<file path="config.mk">
export PLATFORM = asap7
export DESIGN_NAME = ncl_counter_sync_bridge_flat
export DESIGN_NICKNAME = d
export VERILOG_FILES = /design/src/rtl/ncl_counter_sync_bridge_pkg.sv /design/src/rtl/ncl_counter_sync_bridge_if.sv /design/src/rtl/ncl_counter_sync_bridge_rail_sync.sv /design/src/rtl/ncl_counter_sync_bridge.sv /design/src/flat_wrapper.sv
export SDC_FILE = /design/constraint.sdc
export NUM_CORES = 1
export LEC_CHECK = 0
export BUFFER_PORTS_ARGS = -buffer_cell BUFx2_ASAP7_75t_R
export CORE_ASPECT_RATIO = 1.2
export CORE_MARGIN = 1.5
export CORE_UTILIZATION = 50
export CORNER = WC
export DETAILED_ROUTE_END_ITERATION = 8
export PLACE_DENSITY = 0.72
export SLEW_MARGIN = 20
export SYNTH_ARGS = -nofsm -noshare
export SYNTH_HDL_FRONTEND = slang
export SYNTH_SLANG_ARGS = --single-unit
</file>
<file path="constraint.sdc">
# times in ps, capacitances in fF
create_clock -name clk -period 730 [get_ports clk]
set_input_delay 0 -clock clk [delete_from_list [all_inputs] [get_ports clk]]
set_output_delay 0 -clock clk [all_outputs]
set_load 2 [all_outputs]
</file>
<file path="src/rtl/ncl_counter_sync_bridge_pkg.sv">
// ---------------------------------------------------------------------------
// ncl_pkg
// Shared definitions for the clocked endpoint of the dual-rail NCL counter
// ring: rail code constants, the carry transmitter state type and small
// decode helpers for a 2-bit dual-rail channel.
// ---------------------------------------------------------------------------
package ncl_pkg;

  // Dual-rail codes, bit [1] = DATA1 rail, bit [0] = DATA0 rail
  localparam logic [1:0] RAIL_NULL    = 2'b00;
  localparam logic [1:0] RAIL_DATA0   = 2'b01;
  localparam logic [1:0] RAIL_DATA1   = 2'b10;
  localparam logic [1:0] RAIL_ILLEGAL = 2'b11;

  typedef enum logic [1:0] {
    TX_IDLE = 2'd0,
    TX_DATA = 2'd1,
    TX_NULL = 2'd2
  } tx_state_t;

  function automatic logic is_data(input logic [1:0] rail);
    return (rail == RAIL_DATA0) || (rail == RAIL_DATA1);
  endfunction

  function automatic logic is_null(input logic [1:0] rail);
    return (rail == RAIL_NULL);
  endfunction

  function automatic logic is_illegal(input logic [1:0] rail);
    return (rail == RAIL_ILLEGAL);
  endfunction

endpackage

</file>
<file path="src/rtl/ncl_counter_sync_bridge_if.sv">
// ---------------------------------------------------------------------------
// ncl_counter_sync_bridge_if
// Clocked-side handshakes of the NCL counter bridge:
//   inc_valid/inc_data/inc_ready          token request port
//   count_valid/count_ready/count_data/
//   count_ovf                             assembled count word port
// slave  = the bridge, master = the agent issuing tokens / taking words.
// ---------------------------------------------------------------------------
interface ncl_counter_sync_bridge_if #(
  parameter int NDIGITS = 32
) ();

  logic               inc_valid;
  logic               inc_data;
  logic               inc_ready;
  logic               count_valid;
  logic               count_ready;
  logic [NDIGITS-1:0] count_data;
  logic               count_ovf;

  modport master (
    output inc_valid, inc_data, count_ready,
    input  inc_ready, count_valid, count_data, count_ovf
  );

  modport slave (
    input  inc_valid, inc_data, count_ready,
    output inc_ready, count_valid, count_data, count_ovf
  );

endinterface

</file>
<file path="src/rtl/ncl_counter_sync_bridge_rail_sync.sv">
// ---------------------------------------------------------------------------
// ncl_rail_sync
// Synchronizes one asynchronous dual-rail channel into the clk domain with a
// SYNC_STAGES flip-flop chain and decodes the synchronized code.
// Ports:
//   clk, init       clock, synchronous active-high clear
//   rail_in[1:0]    async rails ([1]=DATA1, [0]=DATA0); with SINGLE_RAIL only
//                   rail_in[0] is used and is treated as a completion level
//   data_s          synchronized DATA0 or DATA1
//   null_s          synchronized NULL
//   illegal_s       synchronized 11
//   one_s           synchronized DATA1
// ---------------------------------------------------------------------------
module ncl_rail_sync
  import ncl_pkg::*;
#(
  parameter int SYNC_STAGES = 2,
  parameter bit SINGLE_RAIL = 1'b0
) (
  input  logic       clk,
  input  logic       init,
  input  logic [1:0] rail_in,
  output logic       data_s,
  output logic       null_s,
  output logic       illegal_s,
  output logic       one_s
);

  logic [1:0] rail_in_s;
  logic [1:0] chain_r [SYNC_STAGES];
  logic [1:0] tail_s;

  // A single completion level is mapped onto the rail code space as
  // high -> DATA1, low -> NULL, so one decoder serves both variants.
  assign rail_in_s = SINGLE_RAIL ? {rail_in[0], 1'b0} : rail_in;
  assign tail_s    = chain_r[SYNC_STAGES-1];

  // Synchronizer chain, every stage cleared by init
  always_ff @(posedge clk) begin
    if (init) begin
      for (int i = 0; i < SYNC_STAGES; i++) begin
        chain_r[i] <= RAIL_NULL;
      end
    end else begin
      chain_r[0] <= rail_in_s;
      for (int i = 1; i < SYNC_STAGES; i++) begin
        chain_r[i] <= chain_r[i-1];
      end
    end
  end

  assign data_s    = is_data(tail_s);
  assign null_s    = is_null(tail_s);
  assign illegal_s = is_illegal(tail_s);
  assign one_s     = (tail_s == RAIL_DATA1);

endmodule

</file>
<file path="src/rtl/ncl_counter_sync_bridge.sv">
// ---------------------------------------------------------------------------
// ncl_counter_sync_bridge
// Clocked endpoint of the dual-rail NCL counter ring.
// Ports:
//   clk, init       sole clock, synchronous active-high reset (also resets ring)
//   bus (slave)     inc_valid/inc_data/inc_ready token port,
//                   count_valid/count_ready/count_data/count_ovf word port
//   carryin_o[1:0]  dual-rail carry wavefront into the LSB digit
//   bcomp_i         LSB digit completion (high = digit holds DATA)
//   sum_i           dual-rail digit sums, digit k on [2k+1:2k]
//   sumcomp_o       per-digit sum completion back to the ring
//   carryout_i      dual-rail MSB carryout
//   carrycomp_o     carryout completion back to the ring
//   rail_err        sticky flag: a synchronized 11 code was observed
// Channel index NDIGITS in the internal vectors is the carryout channel.
// ---------------------------------------------------------------------------
module ncl_counter_sync_bridge
  import ncl_pkg::*;
#(
  parameter int NDIGITS     = 32,
  parameter int SYNC_STAGES = 2
) (
  input  logic                   clk,
  input  logic                   init,
  ncl_counter_sync_bridge_if.slave bus,
  output logic [1:0]             carryin_o,
  input  logic                   bcomp_i,
  input  logic [2*NDIGITS-1:0]   sum_i,
  output logic [NDIGITS-1:0]     sumcomp_o,
  input  logic [1:0]             carryout_i,
  output logic                   carrycomp_o,
  output logic                   rail_err
);

  localparam int NCH = NDIGITS + 1;

  tx_state_t  state_r;
  logic [1:0] carryin_r;
  logic       inc_ready_s;

  logic       bcomp_data_s;
  logic       bcomp_null_s;
  logic       bcomp_ill_s;
  logic       bcomp_one_s;

  logic [NCH-1:0] ch_data_s;
  logic [NCH-1:0] ch_null_s;
  logic [NCH-1:0] ch_ill_s;
  logic [NCH-1:0] ch_one_s;

  logic [NCH-1:0] full_r;
  logic [NCH-1:0] comp_r;
  logic [NCH-1:0] cap_r;
  logic           rail_err_r;
  logic           count_valid_s;
  logic           accept_s;

  // ---------------- synchronizers ----------------
  ncl_rail_sync #(
    .SYNC_STAGES (SYNC_STAGES),
    .SINGLE_RAIL (1'b1)
  ) u_bcomp_sync (
    .clk       (clk),
    .init      (init),
    .rail_in   ({1'b0, bcomp_i}),
    .data_s    (bcomp_data_s),
    .null_s    (bcomp_null_s),
    .illegal_s (bcomp_ill_s),
    .one_s     (bcomp_one_s)
  );

  generate
    for (genvar k = 0; k < NCH; k++) begin : g_ch
      logic [1:0] rail;
      if (k < NDIGITS) begin : g_sum
        assign rail = sum_i[2*k +: 2];
      end else begin : g_carry
        assign rail = carryout_i;
      end
      ncl_rail_sync #(
        .SYNC_STAGES (SYNC_STAGES),
        .SINGLE_RAIL (1'b0)
      ) u_sync (
        .clk       (clk),
        .init      (init),
        .rail_in   (rail),
        .data_s    (ch_data_s[k]),
        .null_s    (ch_null_s[k]),
        .illegal_s (ch_ill_s[k]),
        .one_s     (ch_one_s[k])
      );
    end
  endgenerate

  // ---------------- carry transmitter ----------------
  assign inc_ready_s = (state_r == TX_IDLE) & ~bcomp_one_s & ~init;

  // Carry wavefront sequencer: one token in flight, DATA held until the LSB
  // digit completes, then NULL until it releases; the DATA code is the
  // registered copy of inc_data.
  always_ff @(posedge clk) begin
    if (init) begin
      state_r   <= TX_IDLE;
      carryin_r <= RAIL_NULL;
    end else begin
      case (state_r)
        TX_IDLE: begin
          if (bus.inc_valid && inc_ready_s) begin
            state_r   <= TX_DATA;
            carryin_r <= bus.inc_data ? RAIL_DATA1 : RAIL_DATA0;
          end
        end
        TX_DATA: begin
          if (bcomp_data_s) begin
            state_r   <= TX_NULL;
            carryin_r <= RAIL_NULL;
          end
        end
        TX_NULL: begin
          if (bcomp_null_s) begin
            state_r <= TX_IDLE;
          end
        end
        default: begin
          state_r   <= TX_IDLE;
          carryin_r <= RAIL_NULL;
        end
      endcase
    end
  end

  // ---------------- receiver ----------------
  assign count_valid_s = &full_r;
  assign accept_s      = count_valid_s & bus.count_ready;

  // Per-channel capture and completion handshake. A capture needs full==0,
  // so it can never coincide with a word accept (which needs every flag
  // set); the accept clear is therefore applied last without conflict.
  // Illegal codes decode as neither DATA nor NULL and are simply ignored.
  always_ff @(posedge clk) begin
    if (init) begin
      full_r <= {NCH{1'b0}};
      comp_r <= {NCH{1'b0}};
      cap_r  <= {NCH{1'b0}};
    end else begin
      for (int k = 0; k < NCH; k++) begin
        if (ch_data_s[k] && !comp_r[k] && !full_r[k]) begin
          cap_r[k]  <= ch_one_s[k];
          full_r[k] <= 1'b1;
          comp_r[k] <= 1'b1;
        end else if (ch_null_s[k] && comp_r[k]) begin
          comp_r[k] <= 1'b0;
        end
      end
      if (accept_s) begin
        full_r <= {NCH{1'b0}};
      end
    end
  end

  // Sticky illegal-code flag, cleared only by init
  always_ff @(posedge clk) begin
    if (init) begin
      rail_err_r <= 1'b0;
    end else if ((|ch_ill_s) || bcomp_ill_s) begin
      rail_err_r <= 1'b1;
    end
  end

  assign carryin_o       = carryin_r;
  assign sumcomp_o       = comp_r[NDIGITS-1:0];
  assign carrycomp_o     = comp_r[NDIGITS];
  assign rail_err        = rail_err_r;
  assign bus.inc_ready   = inc_ready_s;
  assign bus.count_valid = count_valid_s;
  assign bus.count_data  = cap_r[NDIGITS-1:0];
  assign bus.count_ovf   = cap_r[NDIGITS];

endmodule
</file>
<file path="src/flat_wrapper.sv">
// flat-port wrapper written by rule: the top's interface ports become plain ports
module ncl_counter_sync_bridge_flat import ncl_pkg::*;
#(
  parameter int NDIGITS     = 32,
  parameter int SYNC_STAGES = 2
)
  (clk, init, carryin_o, bcomp_i, sum_i, sumcomp_o, carryout_i, carrycomp_o, rail_err, bus_inc_valid, bus_inc_data, bus_count_ready, bus_inc_ready, bus_count_valid, bus_count_data, bus_count_ovf);
  ncl_counter_sync_bridge_if #(.NDIGITS(NDIGITS)) bus_i ();
  input  logic clk;
  input  logic init;
  output logic [1:0] carryin_o;
  input  logic bcomp_i;
  input  logic [2*NDIGITS-1:0] sum_i;
  output logic [NDIGITS-1:0] sumcomp_o;
  input  logic [1:0] carryout_i;
  output logic carrycomp_o;
  output logic rail_err;
  input wire logic [$bits(bus_i.inc_valid)-1:0] bus_inc_valid;
  input wire logic [$bits(bus_i.inc_data)-1:0] bus_inc_data;
  input wire logic [$bits(bus_i.count_ready)-1:0] bus_count_ready;
  output wire logic [$bits(bus_i.inc_ready)-1:0] bus_inc_ready;
  output wire logic [$bits(bus_i.count_valid)-1:0] bus_count_valid;
  output wire logic [$bits(bus_i.count_data)-1:0] bus_count_data;
  output wire logic [$bits(bus_i.count_ovf)-1:0] bus_count_ovf;
  assign bus_i.inc_valid = bus_inc_valid;
  assign bus_i.inc_data = bus_inc_data;
  assign bus_i.count_ready = bus_count_ready;
  assign bus_inc_ready = bus_i.inc_ready;
  assign bus_count_valid = bus_i.count_valid;
  assign bus_count_data = bus_i.count_data;
  assign bus_count_ovf = bus_i.count_ovf;
  ncl_counter_sync_bridge #(.NDIGITS(NDIGITS), .SYNC_STAGES(SYNC_STAGES)) u_core (.clk(clk), .init(init), .bus(bus_i), .carryin_o(carryin_o), .bcomp_i(bcomp_i), .sum_i(sum_i), .sumcomp_o(sumcomp_o), .carryout_i(carryout_i), .carrycomp_o(carrycomp_o), .rail_err(rail_err));
endmodule
</file>
==> results of run 1 <==
## registers in the layout, summed over array words and instances, names as in the netlist
register,cells
u_core.cap_r,33
u_core.full_r,33
u_core.state_r,2
u_core.carryin_o,2
u_core.u_bcomp_sync.chain_r,2
u_core.g_ch.u_sync.chain_r,132
u_core.comp_r,33
u_core.rail_err,1
## worst paths after layout
check | to | depth (start not counted)
worst min register to register | u_core.g_ch[14].u_sync.chain_r[0][3] | 1
worst min-delay path | u_core.cap_r[25] | 7
worst max-delay path | bus_count_valid | 5
worst max register to register | u_core.full_r[29] | 5
## cells in the final DEF (no fill, tap or decap)
cell type / count
DFFHQNx1: 238
OR5x1: 3
NAND2x1: 36
XNOR2x2: 34
BUFx6f: 2
OAI21x1: 31
BUFx2: 505
AOI21x1: 2
BUFx24: 2
BUFx8: 28
BUFx4f: 8
OA211x2: 3
AND2x2: 68
BUFx16f: 3
OR2x2: 2
INVx3: 1
BUFx10: 7
OR4x1: 5
AND4x1: 4
OR3x1: 4
AO221x1: 34
INVx1: 138
OA31x2: 33
INVx4: 1
BUFx3: 2
OA21x2: 134
INVx2: 1
BUFx4: 3
AOI221x1: 1
OA22x2: 14
NOR2x1: 101
AND3x1: 37
## layer usage
metal / global-route usage / vias up / share of wire
M5: 0.0216 / 0 / 0.034
M2: 0.166 / 5267 / 0.36
M1: - / 4170 / -
M7: 0 / - / 0
M6: 0 / 0 / 0
M4: 0.0220 / 110 / 0.076
M3: 0.184 / 457 / 0.53
## per-stage QoR
| step | hold slack (ps) | setup slack (ps) |
|---|---|---|
| 6_report | 6.73 | 103 |
| 5_1_grt | 1.39 | 83.1 |
| 4_1_cts | -41.1 | 104 |
| 3_5_place_dp | 35.4 | 188 |
| 3_3_place_gp | 35.2 | 193 |
| 2_1_floorplan | 9.63 | 320 |
## cells by family (layout without fill, tap and decap cells)
logic type,after synthesis,in the layout
buf+inv,178,701
xor+xnor,34,34
flops,238,238
simple gates,260,260
compound gates,252,252
## report_power, final
part / leakage, nW / switching [W] / internal [W]
registers: 653 / 0.0000173 / 0.000322
clock network: 149 / 0.000106 / 0.000160
logic: 1570 / 0.0000385 / 0.0000652
## Yosys cell counts
cell type | instances | area (µm²)
DFFHQNx1 | 238 | 69.4
INVx1 | 140 | 6.12
OA21x2 | 134 | 13.7
NOR2x1 | 101 | 8.84
AND2x2 | 68 | 5.95
AND3x1 | 37 | 3.24
NAND2x1 | 36 | 3.15
AO221x1 | 34 | 4.96
BUFx2 | 34 | 2.48
XNOR2x2 | 34 | 5.45
OA31x2 | 33 | 7.22
OAI21x1 | 31 | 3.62
OA22x2 | 14 | 2.04
OR4x1 | 5 | 0.510
AND4x1 | 4 | 0.408
OR3x1 | 4 | 0.350
BUFx12f | 3 | 0.787
OA211x2 | 3 | 0.350
OR5x1 | 3 | 0.350
AOI21x1 | 2 | 0.233
OR2x2 | 2 | 0.175
AOI221x1 | 1 | 0.204
BUFx6f | 1 | 0.146
## layout make-up
cell class                      instances  share of cell area
Clock inverter                          1            0.000390
Inverter                              140              0.0331
Clock buffer                           51              0.0426
Multi-Input combinational cell        546               0.325
Sequential cell                       238               0.371
Timing Repair Buffer                  509               0.207
Tap cell                              134              0.0209
## worst register-to-register path: stages (launching register included)
cell and delay [ps]:
DFFHQNx1 106, OR4x1 70, OR5x1 83, OR4x1 132, BUFx3 96, OA31x2 54
==> reports/qor.yml, run 1 <==
slew_viol_final: 0
grt_use_total: 0.0819
synth_cell_types: 23
rsz0062_at_grt: "no"
yosysWarnings: 1
final_cell_area_um2: 187
synthCells: 962
powerDensity_nw_per_um2: 3800
status: "complete, no violations"
peakVddDrop_v: 0.00193
m3_length_um: 1560
place.detailed.hpwl_um: 1750
placedInstanceArea_um2: 151
grt-ovfl-total: 0
area_growth_pct: 33.9
synth_comb_area_leader: "compound AO/OA/AOI/OAI gates"
fin_util: 0.679
start_kind: "register"
multi_input_area_um2: 60.7
htreeDepth: 1
total_power_w: 0.000711
nets: 1535
dr.pass1.iters: 4
drc_errors: 0
die_width_um: 18.3
p_leak_nw: 2380
endpoint_kind: "output pin"
ys_seq_area_frac: 0.497
clock-sinks: 238
clk_path_buf_depth: 3
period_share: 0.859
drive_gt1_frac: 0.573
cp_top_family: "simple AND/OR/NAND/NOR gates"
tightest_slew_ps: 218
cap_violations: 0
yosys.area_share.simple: 0.164
cp_slowest_cell: "OR4x1"
worst_clock_skew_ps: 13.8
crit_path_max_fanout: 12
wl_m2_um: 1050
grt_pass1_wl_um: 4250
avgSynthCellArea_um2: 0.145
regArea_um2: 69.4
synth-seq-cells: 238
std_cell_rows: 67
required_ps: 730
synth_compound_area_frac: 0.231
dr_total_vias: 10000
ios: 143
setup_viol: 0
critPathKind: "reg2out"
cp_cell_sequence: "OR4x1 -> OR5x1 -> OR4x1 -> NOR2x1 -> BUFx2"
wl_m4_um: 223
cts_tree: "built"
rrSetupSlack_ps: 180
dp_cells: 1205
clkLatencyLatePin_ps: 146
cts_buffers: 28
viasPerCell: 6.18
min_from: "init"
hold_path.class: "in2reg"
cts_setup_buffers: 0
detail_route.wl_per_cell_um: 1.81
root_buffer: "BUFx4"
die_h_um: 21.3
finalCriticalPeriod_ps: 627
grt_pass1_vias: 8920
globalplace.congestion: 0.529
start_util: 0.507
dr.first_iter.drc_count: 189
r2r-start: "u_core.full_r[0]"
routed_wl_um: 2930
ant_nets: 0
antenna_cells: 0
grt_max_degree: 87
synth-xor-area-share: 0.0390
core_area_um2: 275
tns_ps: 0
syn_area_um2: 140
synth_fa_ha_area_frac: 0
dieArea_um2: 389
cp.buffers_inverters: 1
finalHoldViolCount: 0
maxSlewHeadroom: 0.318
cp.arrival_ps: 627
critPathLaunch: "u_core.full_r[0]"
crit_top_cell: "OR4x1"
cts_hold_buffers: 252
io_buffers: 142
syn_nets: 1034
fin_cells: 1619
critPathMaxStageDelay_ps: 132
fmax_mhz: 1590
num-fill-cells: 1229
path_clk_slew_ps: 24
Note: power is estimated with default switching activity, not from simulation.
==> run 2: changes to the inputs <==
Settings changed: CORE_UTILIZATION 50 to 55, PLACE_DENSITY 0.72 to 0.78.
==> reports/qor.yml, run 2 (same netlist as run 1, synthesis figures left out) <==
status: "complete, no violations"
hold_path.class: "in2reg"
setup_viol: 0  # unchanged
tns_ps: 0  # unchanged
num-fill-cells: 1086  # -12%
detail_route.wl_per_cell_um: 1.88  # +3.8%
dr.first_iter.drc_count: 181  # -4.2%
clk_path_buf_depth: 3  # unchanged
die_width_um: 17.5  # -3.9%
cp.arrival_ps: 610  # -17 ps
place.detailed.hpwl_um: 1690  # -3.7%
cts_setup_buffers: 0  # unchanged
slew_viol_final: 0  # unchanged
die_h_um: 20.5  # -4.0%
worst_clock_skew_ps: 12.0  # -1.80 ps
total_power_w: 0.000695  # -2.3%
tightest_slew_ps: 239  # +20.4 ps
regMostFlops: "u_core.g_ch.u_sync.chain_r"
core_area_um2: 251  # -8.9%
critPathMaxStageDelay_ps: 105  # -27 ps
crit_path_max_fanout: 13  # +1
cap_violations: 0  # unchanged
placedInstanceArea_um2: 151  # about the same
grt_pass1_vias: 9284  # +4.1%
viasPerCell: 6.31  # +2.0%
endpoint_kind: "output pin"
std_cell_rows: 64  # -4.5%
cp.depth: 6  # +1
htreeDepth: 1  # unchanged
required_ps: 730  # about the same
grt_use_total: 0.0907  # +0.00879
clkLatencyLatePin_ps: 145  # about the same
cp_top_family: "simple AND/OR/NAND/NOR gates"
mostFrequentLayoutCells: "BUFx2, DFFHQNx1, INVx1"
clock-sinks: 238  # unchanged
cp_cell_sequence: "OR4x1 -> OR5x1 -> OR4x1 -> BUFx2 -> NOR2x1 -> BUFx2"
grt-ovfl-total: 0  # unchanged
cp_slowest_cell: "DFFHQNx1"
p_leak_nw: 2330  # -2.0%
final_cell_area_um2: 185  # -1.1%
rsz0062_at_grt: "no"
start_util: 0.556  # +0.0494
multi_input_area_um2: 60.7  # unchanged
cp.buffers_inverters: 2  # +1
start_kind: "register"
largest_reg_flops: 132  # unchanged
critPathKind: "reg2out"
routed_wl_um: 3020  # +3.1%
area_growth_pct: 32.4
drive_gt1_frac: 0.572  # -0.00144
grt_pass1_wl_um: 4260  # about the same
final_common_cell: "BUFx2"
nets: 1530  # -0.33%
fin_util: 0.737  # +0.0580
dr_total_vias: 10100  # +1.3%
period_share: 0.836  # -0.0233
io_buffers: 142  # unchanged
dr.pass1.iters: 4  # unchanged
grt_max_degree: 87  # unchanged
dieArea_um2: 359  # -7.7%
cts_tree: "built"
cts_buffers: 28  # unchanged
r2r_cells: 5  # unchanged
regArea_um2: 69.4  # unchanged
globalplace.congestion: 0.543  # +2.7%
finalHoldViolCount: 0  # unchanged
fmax_mhz: 1640  # +2.8%
ant_nets: 0  # unchanged
finalCriticalPeriod_ps: 610  # -17.0 ps
drc_errors: 0  # unchanged
antenna_cells: 0  # unchanged
ios: 143  # unchanged
powerDensity_nw_per_um2: 3760  # -1.2%
whs_path_depth: 7  # unchanged
peakVddDrop_v: 0.00137  # -29%
path_clk_slew_ps: 25  # about the same
root_buffer: "BUFx4"
maxSlewHeadroom: 0.254  # -0.0639
[run 2: worst paths after layout]
kind | startpoint | slack, ps | endpoint
worst max-delay path | u_core.full_r[30] | 120 | bus_count_valid
worst min-delay path | bus_count_ready | 14 | u_core.full_r[4]
worst max register to register | u_core.full_r[27] | 242 | u_core.full_r[2]
worst min register to register | u_core.g_ch[29].u_sync.chain_r[0][0] | 65 | u_core.g_ch[29].u_sync.chain_r[0][2]
[run 2: layout make-up]
class | instances | share of cell area
Clock inverter | 2 | 0.00213
Tap cell | 128 | 0.0202
Clock buffer | 50 | 0.0395
Inverter | 140 | 0.0334
Multi-Input combinational cell | 546 | 0.328
Timing Repair Buffer | 504 | 0.201
Sequential cell | 238 | 0.375
[run 2: what timing repair did]
action / CTS / global route
endpoints found under the setup margin: 0 / 0
endpoints found under the hold margin: 135 / 52
hold buffers: 251 / 104
[run 2: worst min-delay path, delay by kind of cell]
kind	cells	cell delay, ps
buffers and inverters	6	138
AOI/OAI and AO/OA	1	38
[run 2: power by group]
part	internal [W]	switching [W]
clock network	0.000145	0.000106
logic	0.0000638	0.0000388
registers	0.000322	0.0000176
[run 2: metrics by stage]
step	std cells	hold slack, ps	setup WS (ps)
finish	1608	14.3	120
global route	1608	5.35	96.3
CTS	1504	-43.3	115
detailed placement	1201	35.4	254
global placement	1199	35.2	256
floorplan	962	9.63	320
[run 2: metal layers]
metal  wire length [µm]  up-vias  part of all wire  global-route usage
M4                  246      130             0.081              0.0265
M7                    0        -                 0                   0
M3                 1620      475              0.54               0.209
M6                    0        0                 0                   0
M5                  153        0             0.051              0.0273
M1                    -     4160                 -                   -
M2                 1000     5374              0.33               0.174
